$ cat config.mk
export PLATFORM = ihp-sg13g2
export DESIGN_NAME = rx_lane_deskew_flat
export DESIGN_NICKNAME = d
export VERILOG_FILES = /design/src/rtl/rx_deskew_pkg.sv /design/src/rtl/rx_lane_deskew_if.sv /design/src/rtl/rx_deskew_lane_fifo.sv /design/src/rtl/rx_lane_deskew.sv /design/src/flat_wrapper.sv
export SDC_FILE = /design/constraint.sdc
export NUM_CORES = 2
export LEC_CHECK = 0
export BUFFER_PORTS_ARGS = -buffer_cell sg13g2_buf_1
export CAP_MARGIN = 30
export CELL_PAD_IN_SITES_DETAIL_PLACEMENT = 0
export CELL_PAD_IN_SITES_GLOBAL_PLACEMENT = 1
export CORE_MARGIN = 35
export CORE_UTILIZATION = 45
export DETAILED_ROUTE_END_ITERATION = 10
export GPL_TIMING_DRIVEN = 0
export PLACE_DENSITY = 0.73
export REMOVE_ABC_BUFFERS = 1
export SLEW_MARGIN = 5
export SYNTH_ARGS = -nofsm -noshare
export SYNTH_HDL_FRONTEND = slang
export SYNTH_SLANG_ARGS = --single-unit
$ cat constraint.sdc
create_clock -name pclk -period 4 [get_ports pclk]
set_input_delay 0.6 -clock pclk [delete_from_list [all_inputs] [get_ports pclk]]
set_output_delay 0.6 -clock pclk [all_outputs]
set_load 0.05 [all_outputs]
$ cat src/rtl/rx_deskew_pkg.sv
// Shared types and constants for the Gen1 Rx lane deskew stage.
package rx_deskew_pkg;

    localparam logic [7:0] COM_SYMBOL = 8'hBC;

    typedef enum logic [0:0] {
        SEARCH  = 1'b0,
        ALIGNED = 1'b1
    } deskew_state_e;

    typedef struct packed {
        logic       k;
        logic [7:0] data;
    } fifo_entry_t;

    function automatic logic is_com(input fifo_entry_t e);
        return e.k && (e.data == COM_SYMBOL);
    endfunction

endpackage

$ cat src/rtl/rx_lane_deskew_if.sv
// PIPE Rx lane bus in, lane-aligned symbol bus out.
interface rx_lane_deskew_if #(
    parameter int MAXPIPEWIDTH = 32,
    parameter int LANESNUMBER  = 16,
    parameter int LANE_WIDTH   = 8
);
    logic                                  deskew_en;
    logic [4:0]                            numberOfDetectedLanes;
    logic [MAXPIPEWIDTH*LANESNUMBER-1:0]   RxData;
    logic [(MAXPIPEWIDTH/8)*LANESNUMBER-1:0] RxDataK;
    logic [LANESNUMBER-1:0]                RxValid;
    logic [LANE_WIDTH*LANESNUMBER-1:0]     DeskewData;
    logic [LANESNUMBER-1:0]                DeskewDataK;
    logic [LANESNUMBER-1:0]                DeskewValid;
    logic                                  deskewed;
    logic                                  deskew_error;

    modport master (
        output deskew_en, numberOfDetectedLanes, RxData, RxDataK, RxValid,
        input  DeskewData, DeskewDataK, DeskewValid, deskewed, deskew_error
    );

    modport slave (
        input  deskew_en, numberOfDetectedLanes, RxData, RxDataK, RxValid,
        output DeskewData, DeskewDataK, DeskewValid, deskewed, deskew_error
    );
endinterface

$ cat src/rtl/rx_deskew_lane_fifo.sv
// Per-lane skew FIFO: discards symbols until the first COM, then buffers every valid symbol.
module rx_deskew_lane_fifo
    import rx_deskew_pkg::*;
#(
    parameter int DEPTH = 8
) (
    input  logic        clk,
    input  logic        rst_n,
    input  logic        i_valid,
    input  fifo_entry_t i_entry,
    input  logic        i_read,
    input  logic        i_flush,
    output logic        o_write,
    output logic        o_empty,
    output logic        o_full,
    output fifo_entry_t o_head
);
    localparam int PTR_W = $clog2(DEPTH);

    fifo_entry_t        r_mem [DEPTH];
    logic [PTR_W-1:0]   r_wr_ptr;
    logic [PTR_W-1:0]   r_rd_ptr;
    logic [PTR_W:0]     r_count;
    logic               r_com_seen;
    logic               w_push;
    logic               w_pop;

    assign o_write = i_valid && (r_com_seen || is_com(i_entry));
    assign o_empty = (r_count == '0);
    assign o_full  = (r_count == (PTR_W+1)'(DEPTH));
    assign o_head  = r_mem[r_rd_ptr];

    // Flush wins over any same-cycle write; a full FIFO only accepts when it also pops.
    assign w_push = o_write && !i_flush && (!o_full || i_read);
    assign w_pop  = i_read && !o_empty && !i_flush;

    // NOTE: state uses <= so every register in this edge sees pre-edge values.
    always_ff @(posedge clk or negedge rst_n) begin
        if (!rst_n) begin
            r_wr_ptr   <= '0;
            r_rd_ptr   <= '0;
            r_count    <= '0;
            r_com_seen <= 1'b0;
        end else if (i_flush) begin
            r_wr_ptr   <= '0;
            r_rd_ptr   <= '0;
            r_count    <= '0;
            r_com_seen <= 1'b0;
        end else begin
            if (w_push) begin
                r_wr_ptr   <= r_wr_ptr + PTR_W'(1);
                r_com_seen <= 1'b1;
            end
            if (w_pop) begin
                r_rd_ptr <= r_rd_ptr + PTR_W'(1);
            end
            if (w_push && !w_pop) begin
                r_count <= r_count + (PTR_W+1)'(1);
            end else if (!w_push && w_pop) begin
                r_count <= r_count - (PTR_W+1)'(1);
            end
        end
    end

    // NOTE: storage has no reset; the count and pointers alone define valid entries.
    always_ff @(posedge clk) begin
        if (w_push) begin
            r_mem[r_wr_ptr] <= i_entry;
        end
    end

endmodule

$ cat src/rtl/rx_lane_deskew.sv
// Gen1 multi-lane deskew: buffers each lane from its first COM and pops all active lanes in lockstep.
module rx_lane_deskew
    import rx_deskew_pkg::*;
#(
    parameter int MAXPIPEWIDTH = 32,
    parameter int LANESNUMBER  = 16,
    parameter int LANE_WIDTH   = 8,
    parameter int DEPTH        = 8
) (
    input  logic            pclk,
    input  logic            reset_n,
    rx_lane_deskew_if.slave bus
);
    localparam int KW = MAXPIPEWIDTH / 8;

    deskew_state_e                   r_state;
    deskew_state_e                   w_state_nxt;
    logic [4:0]                      r_num_lanes;
    logic [LANE_WIDTH*LANESNUMBER-1:0] r_data;
    logic [LANESNUMBER-1:0]          r_data_k;
    logic [LANESNUMBER-1:0]          r_valid;
    logic                            r_error;

    logic [LANESNUMBER-1:0]          w_active;
    logic [LANESNUMBER-1:0]          w_write;
    logic [LANESNUMBER-1:0]          w_empty;
    logic [LANESNUMBER-1:0]          w_full;
    logic [LANESNUMBER-1:0]          w_head_com;
    fifo_entry_t                     w_head [LANESNUMBER];
    logic                            w_ctrl_flush;
    logic                            w_read;
    logic                            w_align_loss;
    logic                            w_overflow;
    logic                            w_error;
    logic                            w_flush;

    for (genvar g = 0; g < LANESNUMBER; g++) begin : g_lane
        fifo_entry_t w_in;

        assign w_active[g] = (bus.numberOfDetectedLanes > 5'(g));
        assign w_in        = '{k: bus.RxDataK[g*KW], data: bus.RxData[g*MAXPIPEWIDTH +: LANE_WIDTH]};

        rx_deskew_lane_fifo #(.DEPTH(DEPTH)) u_fifo (
            .clk     (pclk),
            .rst_n   (reset_n),
            .i_valid (w_active[g] && bus.RxValid[g]),
            .i_entry (w_in),
            .i_read  (w_read && w_active[g]),
            .i_flush (w_flush),
            .o_write (w_write[g]),
            .o_empty (w_empty[g]),
            .o_full  (w_full[g]),
            .o_head  (w_head[g])
        );

        assign w_head_com[g] = w_active[g] && is_com(w_head[g]);
    end

    // A lane-count change behaves like a one-cycle enable drop.
    assign w_ctrl_flush = !bus.deskew_en || (bus.numberOfDetectedLanes != r_num_lanes);
    assign w_read       = !w_ctrl_flush && (w_active != '0) && ((w_active & ~w_empty) == w_active);
    assign w_align_loss = w_read && (r_state == ALIGNED) && (w_head_com != '0) && (w_head_com != w_active);
    assign w_overflow   = !w_ctrl_flush && !w_read && |(w_active & w_full & w_write);
    assign w_error      = w_align_loss || w_overflow;
    assign w_flush      = w_ctrl_flush || w_error;

    // NOTE: next-state gets its default first so no path leaves it unassigned (no latch).
    always_comb begin
        w_state_nxt = r_state;
        if (w_flush) begin
            w_state_nxt = SEARCH;
        end else if (w_read) begin
            w_state_nxt = ALIGNED;
        end
    end

    always_ff @(posedge pclk or negedge reset_n) begin
        if (!reset_n) begin
            r_state     <= SEARCH;
            r_num_lanes <= '0;
            r_data      <= '0;
            r_data_k    <= '0;
            r_valid     <= '0;
            r_error     <= 1'b0;
        end else begin
            r_state     <= w_state_nxt;
            r_num_lanes <= bus.numberOfDetectedLanes;
            r_error     <= w_error;
            r_valid     <= '0;
            if (w_read && !w_error) begin
                r_valid <= w_active;
                for (int i = 0; i < LANESNUMBER; i++) begin
                    if (w_active[i]) begin
                        r_data[i*LANE_WIDTH +: LANE_WIDTH] <= w_head[i].data;
                        r_data_k[i]                        <= w_head[i].k;
                    end
                end
            end
        end
    end

    assign bus.DeskewData   = r_data;
    assign bus.DeskewDataK  = r_data_k;
    assign bus.DeskewValid  = r_valid;
    assign bus.deskewed     = (r_state == ALIGNED);
    assign bus.deskew_error = r_error;

endmodule

$ cat src/flat_wrapper.sv
// flat-port wrapper written by rule: the top's interface ports become plain ports
module rx_lane_deskew_flat import rx_deskew_pkg::*;
#(
    parameter int MAXPIPEWIDTH = 32,
    parameter int LANESNUMBER  = 16,
    parameter int LANE_WIDTH   = 8,
    parameter int DEPTH        = 8
)
  (pclk, reset_n, bus_deskew_en, bus_numberOfDetectedLanes, bus_RxData, bus_RxDataK, bus_RxValid, bus_DeskewData, bus_DeskewDataK, bus_DeskewValid, bus_deskewed, bus_deskew_error);
  rx_lane_deskew_if #(.MAXPIPEWIDTH(MAXPIPEWIDTH), .LANESNUMBER(LANESNUMBER), .LANE_WIDTH(LANE_WIDTH)) bus_i ();
  input  logic pclk;
  input  logic reset_n;
  input wire logic [$bits(bus_i.deskew_en)-1:0] bus_deskew_en;
  input wire logic [$bits(bus_i.numberOfDetectedLanes)-1:0] bus_numberOfDetectedLanes;
  input wire logic [$bits(bus_i.RxData)-1:0] bus_RxData;
  input wire logic [$bits(bus_i.RxDataK)-1:0] bus_RxDataK;
  input wire logic [$bits(bus_i.RxValid)-1:0] bus_RxValid;
  output wire logic [$bits(bus_i.DeskewData)-1:0] bus_DeskewData;
  output wire logic [$bits(bus_i.DeskewDataK)-1:0] bus_DeskewDataK;
  output wire logic [$bits(bus_i.DeskewValid)-1:0] bus_DeskewValid;
  output wire logic [$bits(bus_i.deskewed)-1:0] bus_deskewed;
  output wire logic [$bits(bus_i.deskew_error)-1:0] bus_deskew_error;
  assign bus_i.deskew_en = bus_deskew_en;
  assign bus_i.numberOfDetectedLanes = bus_numberOfDetectedLanes;
  assign bus_i.RxData = bus_RxData;
  assign bus_i.RxDataK = bus_RxDataK;
  assign bus_i.RxValid = bus_RxValid;
  assign bus_DeskewData = bus_i.DeskewData;
  assign bus_DeskewDataK = bus_i.DeskewDataK;
  assign bus_DeskewValid = bus_i.DeskewValid;
  assign bus_deskewed = bus_i.deskewed;
  assign bus_deskew_error = bus_i.deskew_error;
  rx_lane_deskew #(.MAXPIPEWIDTH(MAXPIPEWIDTH), .LANESNUMBER(LANESNUMBER), .LANE_WIDTH(LANE_WIDTH), .DEPTH(DEPTH)) u_core (.pclk(pclk), .reset_n(reset_n), .bus(bus_i));
endmodule
== Yosys cells after proc, flatten, opt, wreduce, memory -nomap -nowiden ==
Memory sizes are Yosys's and may differ from the RTL's.
Index checks and enable logic that the tools add are counted.

* Bits in registers: 343
* Bits in writable memories: 1152
* Input bits: 600
* Output and inout bits: 162
* Memories: 16

* $add $sub $neg: 64
* Magnitude comparators: 16
* Equal/unequal tests: 51
* Multiplexer cells: 179
* Bitwise gates (word level): 4
* Reductions and logical operators: 388

{| class="wikitable"
|+ Memory list
! name !! depth !! bits a word !! read ports !! clocked after Yosys merged registers in !! wr ports !! RTL line !! text
|-
| u_core.g_lane[0].u_fifo.r_mem || 8 || 9 || 1 || 0 || 1 || rx_deskew_lane_fifo.sv:20 || <nowiki>fifo_entry_t r_mem [DEPTH];</nowiki>
|-
| u_core.g_lane[10].u_fifo.r_mem || 8 || 9 || 1 || 0 || 1 || rx_deskew_lane_fifo.sv:20 ||
|-
| u_core.g_lane[11].u_fifo.r_mem || 8 || 9 || 1 || 0 || 1 || rx_deskew_lane_fifo.sv:20 ||
|-
| u_core.g_lane[12].u_fifo.r_mem || 8 || 9 || 1 || 0 || 1 || rx_deskew_lane_fifo.sv:20 ||
|-
| u_core.g_lane[13].u_fifo.r_mem || 8 || 9 || 1 || 0 || 1 || rx_deskew_lane_fifo.sv:20 ||
|-
| u_core.g_lane[14].u_fifo.r_mem || 8 || 9 || 1 || 0 || 1 || rx_deskew_lane_fifo.sv:20 ||
|-
| 10 more memories || - || - || - || - || - || - ||
|}

{| class="wikitable"
|+ Operator list
! kind !! count
|-
| $eq 8x8->1 const B || 32
|-
| $logic_and 1x1->1 || 200
|-
| $mux 3 || 64
|-
| $mux 4 || 48
|-
| $add 3x1->3 const B || 32
|-
| $logic_not 1->1 || 69
|-
| $mux 1 || 66
|-
| $reduce_bool 2->1 || 33
|-
| $add 4x1->4 const B || 16
|-
| $eq 4x4->1 const B || 16
|-
| $logic_not 4->1 || 16
|-
| $sub 4x1->4 const B || 16
|-
| $and 16x16->16 || 3
|-
| $reduce_bool 3->1 || 16
|-
| $gt 5x4->1 const B || 8
|-
| $logic_or 1x1->1 || 35
|-
| $reduce_and 2->1 || 16
|-
| $reduce_bool 16->1 || 2
|-
| $gt 5x3->1 const B || 4
|-
| $eq 16x16->1 || 1
|-
| $mux 16 || 1
|-
| $ne 16x16->1 || 1
|-
| $not 16->16 || 1
|-
| $reduce_or 16->1 || 1
|-
| other kinds (3) || 5
|}

== Logic depth before layout (Yosys ltp) ==
* Depth in word-level cells: 18
* Gate-level depth with buffers: 21

== Hierarchy ==
From an unflattened synthesis, not the netlist that was laid out.

* Cells, all modules: 5417
* Area total of the unflattened synthesis: 133003.5 um2

{| class="wikitable"
|+ By module, submodules not included
! module !! times used !! cells an instance !! area each (um2) !! seq. area each (um2)
|-
| rx_deskew_lane_fifo at u_core.g_lane[2].u_fifo ... || 8 || 302 || 7473.5 || 4066.1
|-
| rx_deskew_lane_fifo at u_core.g_lane[10].u_fifo ... || 4 || 295 || 7411.8 || 4066.1
|-
| rx_deskew_lane_fifo at u_core.g_lane[0].u_fifo ... || 2 || 295 || 7302.9 || 4066.1
|-
| rx_lane_deskew || 1 || 638 || 14269.8 || 8181.1
|-
| rx_deskew_lane_fifo at u_core.g_lane[1].u_fifo || 1 || 296 || 7384.6 || 4066.1
|-
| rx_deskew_lane_fifo at u_core.g_lane[11].u_fifo || 1 || 297 || 7308.4 || 4066.1
|}

== Worst setup path before layout ==
Ideal clock, no wire load.

* Path type: input-to-reg
* Start point: input bus_numberOfDetectedLanes[2]
* End point: memory u_core.g_lane[1].u_fifo.r_mem[0][0] in the netlist's numbering
* Setup time: 0.122 ns
* Data arrival time: 2.691 ns
* Required time: 3.878 ns
* Path slack: 1.187 ns
* Cell stages on the path: 19
* Path buffers: 7
* Cells stage by stage: buf_8 and2_1 buf_8 a21o_1 buf_8 nand2_2 nor4_1 a21oi_1 or4_1 nor4_2 a21oi_2 buf_8 o21ai_1 buf_8 buf_16 nand3b_1 nor3_2 buf_8 mux2_1

* Cells in the longest elaborated chain, start to end: 15
* Elaborated cells on any way between the ends: 92

{| class="wikitable"
|+ Ends and longest elaborated chain
! element !! RTL line !! text
|-
| from (decl) || flat_wrapper.sv:14 || <nowiki>input wire logic [$bits(bus_i.numberOfDetectedLanes)-1:0] bus_numberOfDetectedLanes;</nowiki>
|-
| parallel branches: the longest is 12 deep, another holds $gt 5x1->1 || - ||
|-
| $logic_and 1x1->1 (*) || rx_deskew_lane_fifo.sv:34 || <nowiki>assign w_push = o_write && !i_flush && (!o_full || i_read);</nowiki>
|-
| $mux 1 (*) || rx_deskew_lane_fifo.sv:67 || <nowiki>if (w_push) begin</nowiki>
|-
| $mux 1 (not written as such) (*) || rx_deskew_lane_fifo.sv:68 || <nowiki>r_mem[r_wr_ptr] <= i_entry;</nowiki>
|-
| to (decl) || rx_deskew_lane_fifo.sv:20 ||
|}

Every way passes the cells marked *.

== Worst setup path after layout ==
* Start point: input bus_numberOfDetectedLanes[3]
* End point: register u_core.g_lane[10].u_fifo.r_count[1]

* Cells in the longest elaborated chain, start to end: 16
* Elaborated cells on any way between the ends: 99

{| class="wikitable"
|+ Ends and longest elaborated chain
! element !! RTL line !! text
|-
| parallel branches: the longest is 16 deep, another holds $gt 5x1->1 || - ||
|-
| to (signal assigned) || rx_deskew_lane_fifo.sv:58 || <nowiki>r_count <= r_count + (PTR_W+1)'(1);</nowiki>
|-
| to (signal assigned) || rx_deskew_lane_fifo.sv:60 || <nowiki>r_count <= r_count - (PTR_W+1)'(1);</nowiki>
|-
| to (decl) || rx_deskew_lane_fifo.sv:23 || <nowiki>logic [PTR_W:0] r_count;</nowiki>
|}

Several ways; the timed one is not identified.
A chain may end at the register's enable or synchronous reset.

==> results by group <==
Timing
  – Setup TNS Final: -92.6 ps
  – Final Max Tran Viols: 0
  – Hold Slack: 296 ps
  – Worst slew pin tran: 531 ps
  – Final setup violation count: 1
  – Final worst-path cycle share: 102%
  – Setup WS post-layout: -92.6 ps
  – Max Freq: 0.244 GHz
  – RSZ-0062 raised after global routing: true
  – Clock Skew: 16.4 ps
  – Tmin final: 4090 ps
  – Final hold violation count: 0
  – Slew margin rel.: 78.8%
  – Max-fanout violation count: 1

Logic synthesis
  – Yosys warnings: 1
  – Mux contribution to synthesized area: 28.1%
  – Largest family of logic cells by synthesized area: multiplexers
  – XOR/XNOR Fraction of Synth Area: 1.28%
  – FF+latch count, synth: 1495
  – Post-Synthesis Mean Instance Area: 25.0 um2
  – Mapped Cells: 5228
  – Compound-Gate Fraction of Synth Area: 2.13%
  – Synth Cell Area: 131000 um2
  – Area share of and/or/nand/nor cells after synthesis: 6.76%
  – Sequential area share after synthesis: 56.1%
  – Netlist cell types: 42

GRT
  – Largest net degree at the start of global routing: 17
  – Grt ovf: 0
  – Global-route wire length before repair: 394000 um
  – GR Util All Layers: 9.23%
  – Vias in the first global route: 47600
  – Initial antenna violation count: 10

Layout
  – Multi-input logic area: 50400 um2
  – Post-layout util: 53.2%
  – FF/Latch Area: 73300 um2
  – Share of cells above drive strength 1: 9.19%
  – Area delta synth->final: 16.8%
  – # fillers: 14700
  – Fin cells: 7054
  – Final #Nets: 7647
  – Final non-filler cell area: 153000 um2

Drt
  – Avg Vias per Cell: 6.23
  – Via count: 44000
  – DRT antenna net count: 0
  – Final wirelength: 274000 um
  – DR iter-0 viols: 1865
  – Drt drc: 0
  – First-pass DRT Iterations: 5
  – DR WL/cell: 38.8 um

Critical path
  – Crit path max-delay family: buffers and inverters
  – CP startpoint kind: input pin
  – Worst Reg-to-Reg Cells: 41
  – Crit Path Category: input pin to flop
  – Crit path largest cell delay: 220 ps
  – CP endpoint kind: flop
  – Crit path buffers/inverters: 33
  – CP dominant cell by count: buf_1
  – Reg-to-reg startpoint: u_core.g_lane[7].u_fifo.r_rd_ptr[0]
  – CP arrival: 4410 ps
  – Worst Path Max Fanout: 6
  – WP depth: 45
  – CP required: 4310 ps
  – Slowest CP cell: o21ai_1
  – Worst setup path startpoint: bus_numberOfDetectedLanes[3]

Die
  – Starting density of the core: 45.5%
  – Core area: 287000 um2
  – Die Height: 609 um
  – # Taps: 0
  – Die extent in x: 609 um
  – Die ar.: 370000 um2
  – # rows: 141
  – I/O pins: 762

Clock network
  – Clock transition at the registers of the reported paths: 30 ps
  – Max clock buf depth: 4
  – Root buffer cell: buf_16
  – Total CTS buffers: 236
  – CTS tree: done
  – Depth of the CTS H-tree: 5
  – Clk Latency, worst-skew pair: 440 ps
  – CTS sink cnt: 1495
  – Hold-fix buffers, CTS: 0

Power
  – Power Density: 224 nW/um2
  – VDD IR-drop max: 5.88 mV
  – P_leak: 9410 nW

Placed design
  – Post-DP HPWL: 207000 um
  – Placed cell count: 6697
  – Placed instance area: 139000 um2
  – Count of input and output buffers: 329
  – Routability cong.: 0.500

Job
  – Maxcap violations: 0

Run status
  – Outcome: complete, but fails checks
  – Failing checks: fanout limit, setup timing

Min path
  – Class of the worst hold path: flop to flop
  – Hold_sp: u_core.g_lane[10].u_fifo.r_com_seen
  – Hold Path Depth: 2
## kinds of logic (layout without fill, tap and decap cells)
group / after synthesis / after routing
muxes: 1703 / 1703
DFF: 1495 / 1495
and+or+nand+nor: 934 / 934
buffers and inverters: 701 / 1373
AOI/OAI and AO/OA: 279 / 279
xor gates and xnor gates: 115 / 115
other: 1 / 1155
## flip-flops by register name, summed over array words and instances (netlist names)
signal and cells:
u_core.g_lane.u_fifo.r_wr_ptr 48, u_core.bus.DeskewDataK 16, u_core.bus.DeskewValid 16, u_core.bus.DeskewData 128
u_core.g_lane.u_fifo.r_rd_ptr 48, u_core.bus.deskewed 1, u_core.bus.deskew_error 1, u_core.g_lane.u_fifo.r_com_seen 16
u_core.g_lane.u_fifo.r_count 64, u_core.g_lane.u_fifo.r_mem 1152, u_core.r_num_lanes 5
## metrics by stage
step,setup slack (ps),total power [mW]
finish,-92.6,34.1
floorplan,-1440,20.6
CTS,-7.28,34.2
detailed placement,-2480,20.9
global route,-162,34.8
global placement,-6650,21.0
## worst paths after layout
path,slack (ps),endpoint
setup / recovery,-90,u_core.g_lane[10].u_fifo.r_count[1]
hold / removal,300,u_core.g_lane[10].u_fifo.r_com_seen
setup reg to reg,-20,u_core.g_lane[10].u_fifo.r_count[1]
hold reg to reg,300,u_core.g_lane[10].u_fifo.r_com_seen
max in group asynchronous,1900,u_core.bus.DeskewData[56]
min in group asynchronous,980,u_core.g_lane[8].u_fifo.r_wr_ptr[2]
## metal layers
| layer | global-route usage (%) | vias up | wire [um] | part of all wire, % |
|---|---|---|---|---|
| Metal5 | 0 | - | 130 | 0.048 |
| Metal4 | 0.301 | 14 | 4370 | 1.6 |
| Metal3 | 15.6 | 522 | 126000 | 46 |
| Metal2 | 21.5 | 20800 | 143000 | 52 |
| Metal1 | - | 22700 | - | - |
## area by class of cell
type                            instances  area share [%]
Antenna cell                            3          0.0107
Inverter                               85           0.310
Timing Repair Buffer                 1046            5.95
Clock buffer                          241            7.17
Sequential cell                      1495            48.0
Clock inverter                          1         0.00357
Tie cell                             1152            5.48
Multi-Input combinational cell       3031            33.1
## repair_timing
action,in CTS,in global routing
resized for setup,243,173
pin swaps,31,29
endpoints found under the setup margin,1483,1071
setup buffers,65,75
## power by group
part / internal [mW] / switching (mW)
sequential: 20.3 / 0.00457
clock: 8.76 / 4.58
combinational: 0.104 / 0.413
total: 29.1 / 5.00
## cells in the final DEF (no fill, tap or decap), drive strengths merged
cell type  count
or4            9
or2           18
a21o          20
o21ai         66
a21oi        144
nand2b        47
and4          22
or3           17
nor2         261
and2          66
a221oi        18
nand3b        14
mux4         290
nand2        129
antennanp      3
tiehi       1152
xor2          29
and3          28
buf         1287
dfrbpq      1495
nor3          82
xnor2         86
inv           86
nor4          65
nor2b         47
nand3         63
a22oi         31
nand4         66
mux2        1413
## tightest hold or removal path, delay by kind of cell (launching register included)
kind / cells / cell delay, ps
DFF: 1 / 170
AOI/OAI and AO/OA: 1 / 50
buffers and inverters: 1 / 30
## synth_stat cells, drive strengths merged
master	number	area [um2]
dfrbpq	1495	73200
mux2	1413	25600
buf	616	6880
mux4	290	11000
nor2	261	1940
a21oi	144	1330
nand2	129	943
xnor2	86	1250
inv	85	474
nor3	82	998
and2	66	599
nand4	66	719
o21ai	66	599
nor4	65	838
nand3	63	572
nand2b	47	426
nor2b	47	430
a22oi	31	336
xor2	29	421
and3	28	356
and4	22	319
a21o	20	254
a221oi	18	261
or2	18	163
or3	17	216
nand3b	14	178
or4	9	131
tiehi	1	7.26
(Power assumes the default switching activity.)
